--- src/rtl/sdiv_seq.sv ---
// Sequential signed divider: 2W-bit dividend / W-bit divisor -> W-bit quotient and remainder.
// Restoring shift-subtract on magnitudes, with the signs and the range check applied afterwards.
module sdiv_seq #(
  parameter int W = 4
) (
  input  logic           clk,
  input  logic           rst,
  input  logic           start,
  input  logic [2*W-1:0] a,
  input  logic [W-1:0]   b,
  output logic [W-1:0]   q,
  output logic [W-1:0]   r,
  output logic           busy,
  output logic           done,
  output logic           ovf,
  output logic           dz
);

  typedef enum logic [2:0] {IDLE, PREP, DIV, FIX, DONE} state_t;

  localparam int CW = (W > 2) ? $clog2(W) : 1;
  localparam logic [W-1:0] QMAX_POS = W'((1 << (W - 1)) - 1);
  localparam logic [W-1:0] QMAX_NEG = W'(1 << (W - 1));

  state_t state, state_next;

  logic [2*W-1:0] a_l;
  logic [W-1:0]   b_l;
  logic           sa, sb, dz_l, pre_ovf;
  logic [W-1:0]   rem, sh, b_abs;
  logic [CW-1:0]  cnt;

  logic [2*W-1:0] abs_a;
  logic [W-1:0]   abs_b;
  logic [W+1:0]   trial;
  logic [W-1:0]   rem_shifted;
  logic           neg, range_ovf, fix_ovf;

  assign abs_a       = a_l[2*W-1] ? -a_l : a_l;
  assign abs_b       = b_l[W-1] ? -b_l : b_l;
  assign trial       = {1'b0, rem, sh[W-1]} - {2'b00, b_abs};
  assign rem_shifted = {rem[W-2:0], sh[W-1]};
  assign neg         = sa ^ sb;
  assign range_ovf   = neg ? (sh > QMAX_NEG) : (sh > QMAX_POS);
  assign fix_ovf     = pre_ovf | range_ovf;

  // State register
  always_ff @(posedge clk) begin
    if (rst) state <= IDLE;
    else     state <= state_next;
  end

  // Next-state logic
  always_comb begin
    state_next = state;
    case (state)
      IDLE: if (start) state_next = PREP;
      PREP: state_next = DIV;
      DIV:  if (cnt == CW'(W - 1)) state_next = FIX;
      FIX:  state_next = DONE;
      DONE: state_next = IDLE;
      default: state_next = IDLE;
    endcase
  end

  // Output logic
  always_comb begin
    busy = 1'b0;
    done = 1'b0;
    case (state)
      PREP, DIV, FIX: busy = 1'b1;
      DONE:           done = 1'b1;
      default: ;
    endcase
  end

  // Datapath
  always_ff @(posedge clk) begin
    if (rst) begin
      a_l     <= '0;
      b_l     <= '0;
      sa      <= 1'b0;
      sb      <= 1'b0;
      dz_l    <= 1'b0;
      pre_ovf <= 1'b0;
      rem     <= '0;
      sh      <= '0;
      b_abs   <= '0;
      cnt     <= '0;
      q       <= '0;
      r       <= '0;
      ovf     <= 1'b0;
      dz      <= 1'b0;
    end else begin
      case (state)
        IDLE: if (start) begin
          a_l <= a;
          b_l <= b;
        end
        PREP: begin
          sa      <= a_l[2*W-1];
          sb      <= b_l[W-1];
          dz_l    <= (b_l == '0);
          pre_ovf <= (b_l == '0) || (abs_a[2*W-1:W] >= abs_b);
          // Without pre-overflow the upper half is below |b|, so the first W steps of a
          // full 2W-step division would only yield zero quotient bits; start from there.
          rem     <= abs_a[2*W-1:W];
          sh      <= abs_a[W-1:0];
          b_abs   <= abs_b;
          cnt     <= '0;
        end
        DIV: begin
          if (!trial[W+1]) begin
            rem <= trial[W-1:0];
            sh  <= {sh[W-2:0], 1'b1};
          end else begin
            rem <= rem_shifted;
            sh  <= {sh[W-2:0], 1'b0};
          end
          cnt <= cnt + 1'b1;
        end
        FIX: begin
          ovf <= fix_ovf;
          dz  <= dz_l;
          if (fix_ovf) begin
            q <= '0;
            r <= '0;
          end else begin
            q <= neg ? -sh : sh;
            r <= sa ? -rem : rem;
          end
        end
        default: ;
      endcase
    end
  end

endmodule

--- config.mk ---
export PLATFORM = ihp-sg13g2
export DESIGN_NAME = sdiv_seq
export DESIGN_NICKNAME = d
export VERILOG_FILES = /design/src/rtl/sdiv_seq.sv
export SDC_FILE = /design/constraint.sdc
export NUM_CORES = 1
export LEC_CHECK = 0
export BUFFER_PORTS_ARGS = -buffer_cell sg13g2_buf_2
export CORE_MARGIN = 25
export CORE_UTILIZATION = 50
export CTS_BUF_LIST = sg13g2_buf_4 sg13g2_buf_8 sg13g2_buf_16
export DETAILED_ROUTE_END_ITERATION = 7
export PLACE_DENSITY = 0.71
export RECOVER_POWER = 50
export SYNTH_ARGS = -nofsm -noshare
export SYNTH_HDL_FRONTEND = slang
export SYNTH_SLANG_ARGS = --single-unit
export TNS_END_PERCENT = 30
--- constraint.sdc ---
create_clock -name clk -period 1.32 [get_ports clk]
set_input_delay 0.066 -clock clk [delete_from_list [all_inputs] [get_ports clk]]
set_output_delay 0.066 -clock clk [all_outputs]
set_load 0.005 [all_outputs]
==> summary.md, run 1 <==
| Metric | Value |
|---|---|
| Post-route ant nets | 0 |
| Syn Inst Count | 292 |
| Clk buf depth | 2 |
| R2R Setup Slk | 0.12 ns |
| Filler instances | 473 |
| Top post-synthesis cells by area | dfrbpq_1, nand2_1, a21oi_1, nor2_1, a22oi_1 |
| Area grow syn2layout | 20.2% |
| Yosys warnings | 1 |
| Dpl cells | 367 |
| Worst setup EP type | flip-flop |
| Buffers on Ports | 26 |
| Num CTS Buffers | 9 |
| Max-fanout violation count | 0 |
| WHS Endpoint | a_l[3] |
| Synth cell count leaders | nand2_1, dfrbpq_1, a21oi_1 |
| Die area | 0.0208 mm2 |
| FF-to-FF path depth | 6 |
| Setup bufs post-CTS | 0 |
| Tap cells | 0 |
| Antenna Cells | 0 |
| Crit path max fanout | 6 |
| Crit path launch | a_l[0] |
| CP most frequent cell | o21ai_1 |
| Die H | 144 um |
| CP required | 1.42 ns |
| RSZ-0062 raised after global routing | false |
| Clk slew on worst S/H paths | 0.04 ns |
| Non-Filler Instances | 393 |
| Final hold vios | 0 |
| Synth unique cells | 33 |
| WS Path Type | flip-flop to flip-flop |
| Placer Congestion | 0.456 |
| Startpoint class of the critical path | flip-flop |
| Seq/Total Area, Yosys | 47.4% |
| Crit path largest cell delay | 0.30 ns |
| Count of state elements after synthesis | 43 |
| Vias | 2211 |
| Most numerous cell in the Yosys netlist | nand2_1 |
| Placed wire-length estimate | 6040 um |
| Delay-heaviest family, CP | compound AO/OA/AOI/OAI gates |
| Antenna violations before repair | 0 |
| Vias per cell | 5.63 |
| Sum Neg Setup Slack | 0 ns |
| PD cells | 530 mW/mm2 |
| Fmax | 0.832 GHz |
| Total congestion overflow | 0 |
| Global-route wire length before repair | 12900 um |
| Final max-slew violation count | 0 |
| Final WL | 7910 um |
| Initial Util | 52.3% |
| Worst-margin pin slew | 0.275 ns |
| Area of the multi-input gates | 0.00214 mm2 |
| Fin crit share | 91.1% |
| Hold_sp | a[3] |
| CP bufs+invs | 0 |
| CTS tree | done |
| Clk Latency, worst-skew pair | 0.23 ns |
| CP max-delay cell | or4_1 |
| Top-level I/O count | 27 |
| Leakage power | 216 nW |
| Initial DRC Count | 111 |
| Largest area contributor in the netlist | dfrbpq_1 |
| Hold path cells | 3 |
| Max_cap viols | 0 |
| Rows | 24 |
| Top cell type's share of synthesized area | 47.4% |
| Largest net degree at the start of global routing | 9 |
| Syn Area/Cell | 15.2 um2 |
| Via count of the first global-routing pass | 2232 |
| Status | completed |
| DRT Pass-1 Iters | 4 |
| Area of the core | 0.00849 mm2 |
| Worst Skew | 0.00360 ns |
| Minimum clock period | 1.20 ns |
| CP Data Arrival Time | 1.30 ns |
| RR Endpoint | rem[1] |
| GRT Total Usage | 5.31% |
| Ys flop type | dfrbpq_1 |
| Nets@finish | 405 |
| Ratio of cells with drive above 1 in the final layout | 7.38% |
| CTS HTree Levels | 3 |
| Die width | 144 um |
| Drc violations | 0 |
| Setup-failing EPs final | 0 |
| Worst r2r src | a_l[0] |
| Reg area | 0.00211 mm2 |
| Sink Count | 43 |
| Cell area after synthesis | 0.00444 mm2 |
| Root Buffer Master | buf_4 |
| Max VDD drop | 9.18 mV |
| Worst path cell trace | or4_1 > o21ai_1 > xor2_1 > a221oi_1 > o21ai_1 > nor3_1 |
| Worst hold path type | primary input to flip-flop |
| WL/cell | 20.1 um |
| Worst slew margin | 89.0% |
==> power by group <==
part | switching, mW | total, mW | internal (mW)
registers | 0.0558 | 1.91 | 1.85
logic | 0.209 | 0.367 | 0.158
clock network | 0.295 | 0.557 | 0.262
==> logic make-up after synthesis <==
logic type / after synthesis / share of synthesized area, %
buf+inv: 24 / 4.21
other cells: 1 / 0.163
simple gates: 128 / 24.3
xor+xnor: 19 / 6.21
mux: 1 / 0.409
flops: 43 / 47.4
compound gates: 76 / 17.3
==> final cells by class <==
type / count / share of cell area, %
clock buffers: 9 / 2.45
clock inverters: 5 / 0.510
multi-input cells: 224 / 40.1
flip-flops and latches: 43 / 39.5
repair buffers: 60 / 10.7
inverters: 9 / 0.918
tie cells: 43 / 5.85
==> state kept, by name, indices dropped and copies added, names as in the netlist <==
name / cells
a_l: 8
b_abs: 4
b_l: 4
q: 4
r: 4
rem: 4
sh: 4
state: 3
cnt: 2
dz: 1
dz_l: 1
ovf: 1
pre_ovf: 1
sa: 1
sb: 1
==> cells in the final DEF, fill, tap and decap left out, types with 12 or more instances in the layout <==
master,netlist,final
a21oi_1,32,32
a22oi_1,17,17
buf_1,10,33
buf_2,3,15
dfrbpq_1,43,43
dlygate4sd3_1,0,12
inv_1,9,14
nand2_1,51,51
nor2_1,26,26
o21ai_1,17,17
tiehi,1,43
==> metal layers <==
metal	vias up	wire length [um]	global-route usage (%)
Metal1	1197	-	-
Metal4	0	205	0.172
Metal5	-	0	0
Metal3	34	3530	8.50
Metal2	980	4170	13.1
==> stage by stage <==
stage               power (mW)  utilization, %  area, um2  setup WS [ns]  hold slack (ns)
finish                    2.83            62.9       5340          0.117           0.0150
global route              2.96            62.9       5340        0.00274          0.00443
CTS                       2.85            62.9       5350          0.120          0.00304
detailed placement        2.27            59.0       5010          0.147            0.232
global placement          2.26            59.0       5010          0.163            0.231
floorplan                 2.18               -       4750          0.224            0.172
==> worst register-to-register path, stage delays in order, from the launching register on <==
cell	delay [ns]
dfrbpq_1	0.21
or4_1	0.30
o21ai_1	0.13
xor2_1	0.11
a221oi_1	0.18
o21ai_1	0.08
nor3_1	0.08
==> worst max-delay path by stage <==
stage	slack, ns	to	depth (start not counted)
after CTS	0.12	rem[1]	6
after global routing	0.003	rem[1]	6
final	0.12	rem[1]	6
after global placement	0.16	rem[0]	6
after floorplan	0.22	rem[1]	7
after detailed placement	0.15	rem[3]	6
==> timing repair <==
item                                   CTS  global route
hold buffers                            11             1
resized for setup                        0             0
endpoints found under the hold margin   12             1
Power figures use the tool's default switching activity.
==> run 2: changes to the inputs <==
==> constraint.sdc (replaced) <==
create_clock -name clk -period 1.32 [get_ports clk]
set_input_delay 0.264 -clock clk [delete_from_list [all_inputs] [get_ports clk]]
set_output_delay 0.264 -clock clk [all_outputs]
set_load 0.005 [all_outputs]
==> summary.md, run 2 (same netlist as run 1, synthesis figures left out) <==
| Metric | Value |
|---|---|
| Status | completed |
| Die area | 0.0208 mm2 (unchanged) |
| Buffers on Ports | 26 (unchanged) |
| WL/cell | 20.1 um (about the same) |
| Fmax | 0.817 GHz (-1.8%) |
| Placed wire-length estimate | 6070 um (+0.47%) |
| CP Data Arrival Time | 1.30 ns (about the same) |
| CP required | 1.40 ns (-0.02 ns) |
| Nets@finish | 393 (-3.0%) |
| Sum Neg Setup Slack | 0 ns (unchanged) |
| Final hold vios | 0 (unchanged) |
| Leakage power | 221 nW (+2.5%) |
| Final WL | 7670 um (-3.1%) |
| Setup-failing EPs final | 0 (unchanged) |
| Initial Util | 52.3% (unchanged) |
| Top-level I/O count | 27 (unchanged) |
| Worst r2r src | b_abs[1] |
| Antenna Cells | 0 (unchanged) |
| CP most frequent cell | a221oi_1 |
| CP bufs+invs | 0 (unchanged) |
| Worst Skew | 0.00339 ns (-0.000205 ns) |
| Num CTS Buffers | 9 (unchanged) |
| Global-route wire length before repair | 12800 um (-0.33%) |
| Clk Latency, worst-skew pair | 0.23 ns (about the same) |
| Metal2 wire length | 4070 um (-2.3%) |
| Final core area utilization | 60.6% (-2.2 points) |
| Worst-margin pin slew | 0.306 ns (+0.0305 ns) |
| Wire length on Metal4 | 155 um (-24%) |
| Sink Count | 43 (unchanged) |
| Post-route ant nets | 0 (unchanged) |
| Commonest non-fill, non-tap cell in the layout | nand2_1 |
| Crit path max fanout | 4 (-2) |
| Startpoint class of the critical path | flip-flop |
| Die width | 144 um (unchanged) |
| Filler instances | 497 (+5.1%) |
| Crit path largest cell delay | 0.21 ns (-0.09 ns) |
| GRT Total Usage | 5.26% (-0.047 points) |
| Worst hold path type | primary input to flip-flop |
| Worst slew margin | 87.8% (-1.2 points) |
| Worst setup EP type | flip-flop |
| Clk buf depth | 2 (unchanged) |
| Ratio of cells with drive above 1 in the final layout | 8.40% (+1.0 points) |
| Metal3 wire length | 3420 um (-3.3%) |
| Antenna violations before repair | 0 (unchanged) |
| WS Path Type | flip-flop to flip-flop |
| Area grow syn2layout | 15.9% |
| RR Endpoint | rem[3] |
| Tap cells | 0 (unchanged) |
| Vias per cell | 5.50 (-2.2%) |
| Worst path cell trace | nand2b_2 > a221oi_1 > nor2_2 > xor2_1 > mux2_1 > a221oi_1 |
| Initial DRC Count | 91 (-18%) |
| CTS HTree Levels | 3 (unchanged) |
| Via count of the first global-routing pass | 2185 (-2.1%) |
| R2R Setup Slk | 0.1 ns (-0.02 ns) |
| Max FFs per register | 8 (unchanged) |
| Drc violations | 0 (unchanged) |
| WHS Endpoint | dz |
| PD cells | 544 mW/mm2 (+2.7%) |
| CTS Hold Bufs | 0 (-11) |
| Total congestion overflow | 0 (unchanged) |
| Minimum clock period | 1.22 ns (+0.0215 ns) |
| Area of the core | 0.00849 mm2 (unchanged) |
| Clk slew on worst S/H paths | 0.05 ns (about the same) |
| Largest net degree at the start of global routing | 9 (unchanged) |
| Hold_sp | rst |
| Max_cap viols | 0 (unchanged) |
| Max-fanout violation count | 0 (unchanged) |
| Die H | 144 um (unchanged) |
| Max VDD drop | 5.72 mV (-38%) |
| Final max-slew violation count | 0 (unchanged) |
| RSZ-0062 raised after global routing | false |
| Hold path cells | 2 (-1) |
| CP max-delay cell | dfrbpq_1 |
| Root Buffer Master | buf_4 |
| DRT Pass-1 Iters | 4 (unchanged) |
| Rows | 24 (unchanged) |
| Delay-heaviest family, CP | compound AO/OA/AOI/OAI gates |
| Fin crit share | 92.7% (+1.6 points) |
| FF-to-FF path depth | 6 (unchanged) |
| Most frequent cells in the layout | nand2_1, tiehi, dfrbpq_1 |
| Placer Congestion | 0.455 (-0.13%) |
| CTS tree | done |
| Largest Register | a_l |
| Vias | 2096 (-5.2%) |
## run 2: cell count changes in the layout (fill, tap and decap cells not counted), sizes merged
cell,before,now
dlygate4sd3,12,0
## run 2: worst max-delay path by stage
| stage | startpoint | end | slack [ns] | cells past startpoint |
|---|---|---|---|---|
| 6_report | b_abs[1] | rem[3] | 0.1 | 6 |
| 5_1_grt | b_abs[0] | rem[3] | 0.01 | 6 |
| 4_1_cts | b_abs[0] | rem[3] | 0.06 | 6 |
| 3_5_place_dp | b_abs[0] | rem[3] | 0.08 | 6 |
| 3_3_place_gp | rem[1] | rem[3] | 0.10 | 6 |
| 2_1_floorplan | a_l[0] | rem[1] | 0.22 | 7 |
## run 2: final cells by class
class	instances	area [um2]	area share, %
Tie cell	43	312	6.06
Multi-Input combinational cell	224	2140	41.6
Inverter	9	49.0	0.952
Clock inverter	5	27.2	0.529
Timing Repair Buffer	48	379	7.37
Sequential cell	43	2110	41.0
Clock buffer	9	131	2.54
## run 2: where the power goes
group / internal, mW / switching, mW / total [mW]
combinational: 0.139 / 0.206 / 0.345
clock: 0.262 / 0.291 / 0.553
sequential: 1.85 / 0.0534 / 1.90
## run 2: repair_timing
| action | in CTS | in global routing |
|---|---|---|
| setup buffers | 0 | 0 |
| endpoints found under the setup margin | 0 | 2 |
| resized for setup | 0 | 2 |
## run 2: through the flow
stage,total power [mW],hold WS [ns],cells,setup WS [ns],area (um2)
final,2.80,0.196,381,0.0959,5150
after detailed placement,2.27,0.284,367,0.0804,5010
after global placement,2.26,0.280,367,0.105,5010
after global routing,2.94,0.174,381,0.0104,5150
after CTS,2.83,0.180,381,0.0628,5170
after floorplan,2.18,0.272,334,0.224,4750
## run 2: routing by layer
metal | share of wire [%] | GRT usage, % | vias up
Metal1 | - | - | 1170
Metal2 | 53 | 13.2 | 897
Metal3 | 45 | 8.41 | 26
Metal4 | 2.0 | 0 | 3
Metal5 | 0.29 | 0 | -
==> run 3: changes to the inputs <==
--- a/config.mk
+++ b/config.mk
@@ -6,11 +6,11 @@
 export NUM_CORES = 1
 export LEC_CHECK = 0
 export BUFFER_PORTS_ARGS = -buffer_cell sg13g2_buf_2
-export CORE_MARGIN = 25
+export CORE_MARGIN = 20
 export CORE_UTILIZATION = 50
 export CTS_BUF_LIST = sg13g2_buf_4 sg13g2_buf_8 sg13g2_buf_16
 export DETAILED_ROUTE_END_ITERATION = 7
-export PLACE_DENSITY = 0.71
+export PLACE_DENSITY = 0.69
 export RECOVER_POWER = 50
 export SYNTH_ARGS = -nofsm -noshare
 export SYNTH_HDL_FRONTEND = slang
==> summary.md, run 3 (same netlist as run 1, synthesis figures left out) <==
| Metric | Value |
|---|---|
| RSZ-0062 raised after global routing | true |
| Antenna violations before repair | 0 (unchanged) |
| Top-level I/O count | 27 (unchanged) |
| Final core area utilization | 60.4% (-0.22 points) |
| Dpl cells | 367 (unchanged) |
| Worst setup margin | 0.0839 ns (-0.0119 ns) |
| Place WS | 0.0875 ns (+0.00705 ns) |
| Global-route wire length before repair | 12300 um (-4.0%) |
| PD cells | 546 mW/mm2 (+0.28%) |
| CTS HTree Levels | 3 (unchanged) |
| Max_cap viols | 0 (unchanged) |
| Area grow syn2layout | 16.1% |
| Sink Count | 43 (unchanged) |
| Drc violations | 0 (unchanged) |
| Worst setup EP type | flip-flop |
| Worst Skew | 0.00738 ns (+0.00398 ns) |
| Max VDD drop | 6.02 mV (+5.3%) |
| Non-Filler Instances | 382 (+0.26%) |
| Clk slew on worst S/H paths | 0.05 ns (about the same) |
| Clk Latency, worst-skew pair | 0.24 ns (about the same) |
| Total congestion overflow | 0 (unchanged) |
| Final hold vios | 0 (unchanged) |
| Num CTS Buffers | 9 (unchanged) |
| Fmax | 0.809 GHz (-0.97%) |
| Vias per cell | 5.59 (+1.6%) |
| Setup-failing EPs final | 0 (unchanged) |
| Clk buf depth | 2 (unchanged) |
| Crit path largest cell delay | 0.26 ns (+0.05 ns) |
| Nets@finish | 394 (+0.25%) |
| Rows | 24 (unchanged) |
| Initial DRC Count | 103 (+13%) |
| Final WL | 7610 um (-0.74%) |
| WL/cell | 19.9 um (-1.0%) |
| Commonest non-fill, non-tap cell in the layout | nand2_1 |
| Largest Register | a_l |
| Via count of the first global-routing pass | 2102 (-3.8%) |
| Startpoint class of the critical path | flip-flop |
| Placer Congestion | 0.489 (+7.3%) |
| Max-fanout violation count | 0 (unchanged) |
| Antenna Cells | 0 (unchanged) |
| CTS Hold Bufs | 0 (unchanged) |
| CP max-delay cell | or4_1 |
| Crit path max fanout | 4 (unchanged) |
| Worst path cell trace | or4_1 > buf_2 > o21ai_1 > xor2_1 > a221oi_1 > nor2b_1 |
| CP Data Arrival Time | 1.35 ns (+0.05 ns) |
| Status | completed |
| Leakage power | 225 nW (+1.5%) |
| Most frequent cells in the layout | nand2_1, tiehi, dfrbpq_1 |
| Final max-slew violation count | 0 (unchanged) |
| Largest net degree at the start of global routing | 9 (unchanged) |
| Placed wire-length estimate | 5870 um (-3.3%) |
| Initial Util | 52.0% (-0.27 points) |
| Root Buffer Master | buf_4 |
| Post-route ant nets | 0 (unchanged) |
| Fin crit share | 93.6% (+0.90 points) |
| GRT Total Usage | 6.16% (+0.90 points) |
| DRT Pass-1 Iters | 4 (unchanged) |
| Vias | 2135 (+1.9%) |
| Die area | 0.0180 mm2 (-13%) |
| Ratio of cells with drive above 1 in the final layout | 8.64% (+0.24 points) |
| Final hold slack | 0.191 ns (-0.00490 ns) |
| Max FFs per register | 8 (unchanged) |
| Worst-margin pin slew | 0.281 ns (-0.0249 ns) |
| Die width | 134 um (-6.9%) |
| CP required | 1.43 ns (+0.03 ns) |
| Buffers on Ports | 26 (unchanged) |
| CTS tree | done |
| Die H | 134 um (-6.9%) |
| Worst hold path type | primary input to flip-flop |
| WS Path Type | flip-flop to flip-flop |
| Worst slew margin | 88.8% (+0.99 points) |
| Minimum clock period | 1.24 ns (+0.0119 ns) |
| Area of the core | 0.00853 mm2 (+0.51%) |
| Tap cells | 0 (unchanged) |
==> run 3: final timing paths <==
check	from	slack, ns	cells after the start	to
max reg2reg	a_l[1]	0.08	6	rem[2]
max	a_l[1]	0.08	6	rem[2]
min	a[6]	0.19	3	a_l[6]
min reg2reg	dz	0.30	2	dz
==> run 3: worst max-delay path, delay by kind of cell, from the launching register on <==
family                 cells  cell delay, ns
buffers and inverters      1            0.11
AO/OA/AOI/OAI              2            0.30
XOR/XNOR                   1            0.11
AND/OR/NAND/NOR            2            0.39
flip-flops                 1            0.21
==> run 3: area by class of cell <==
class	count	area (um2)
Fill cell	487	3380
Clock inverter	5	27.2
Inverter	9	49.0
Clock buffer	9	131
Multi-Input combinational cell	224	2140
Tie cell	43	312
Timing Repair Buffer	49	386
Sequential cell	43	2110
==> run 3: routing by layer <==
metal | global-route usage, % | wire length, um | up-vias
Metal1 | - | - | 1177
Metal2 | 16.3 | 4180 | 931
Metal3 | 9.22 | 3320 | 27
Metal4 | 0 | 104 | 0
Metal5 | 0 | 0 | -
==> run 3: power breakdown <==
group / internal (mW) / switching, mW
combinational: 0.142 / 0.203
clock: 0.262 / 0.300
sequential: 1.85 / 0.0554
==> run 3: through the flow <==
stage / instance area [um2] / total power [mW] / TNS (ns)
final: 5150 / 2.81 / 0
after global routing: 5150 / 2.93 / -0.00696
after CTS: 5160 / 2.83 / 0
after detailed placement: 5010 / 2.27 / 0
after global placement: 5010 / 2.26 / 0
after floorplan: 4750 / 2.18 / 0
==> run 3: timing repair <==
action                                  4_1_cts  5_1_grt
setup buffers                                 0        1
endpoints found under the setup margin        0        5
gates resized for setup                       0        3
endpoints found under the hold margin         0        0
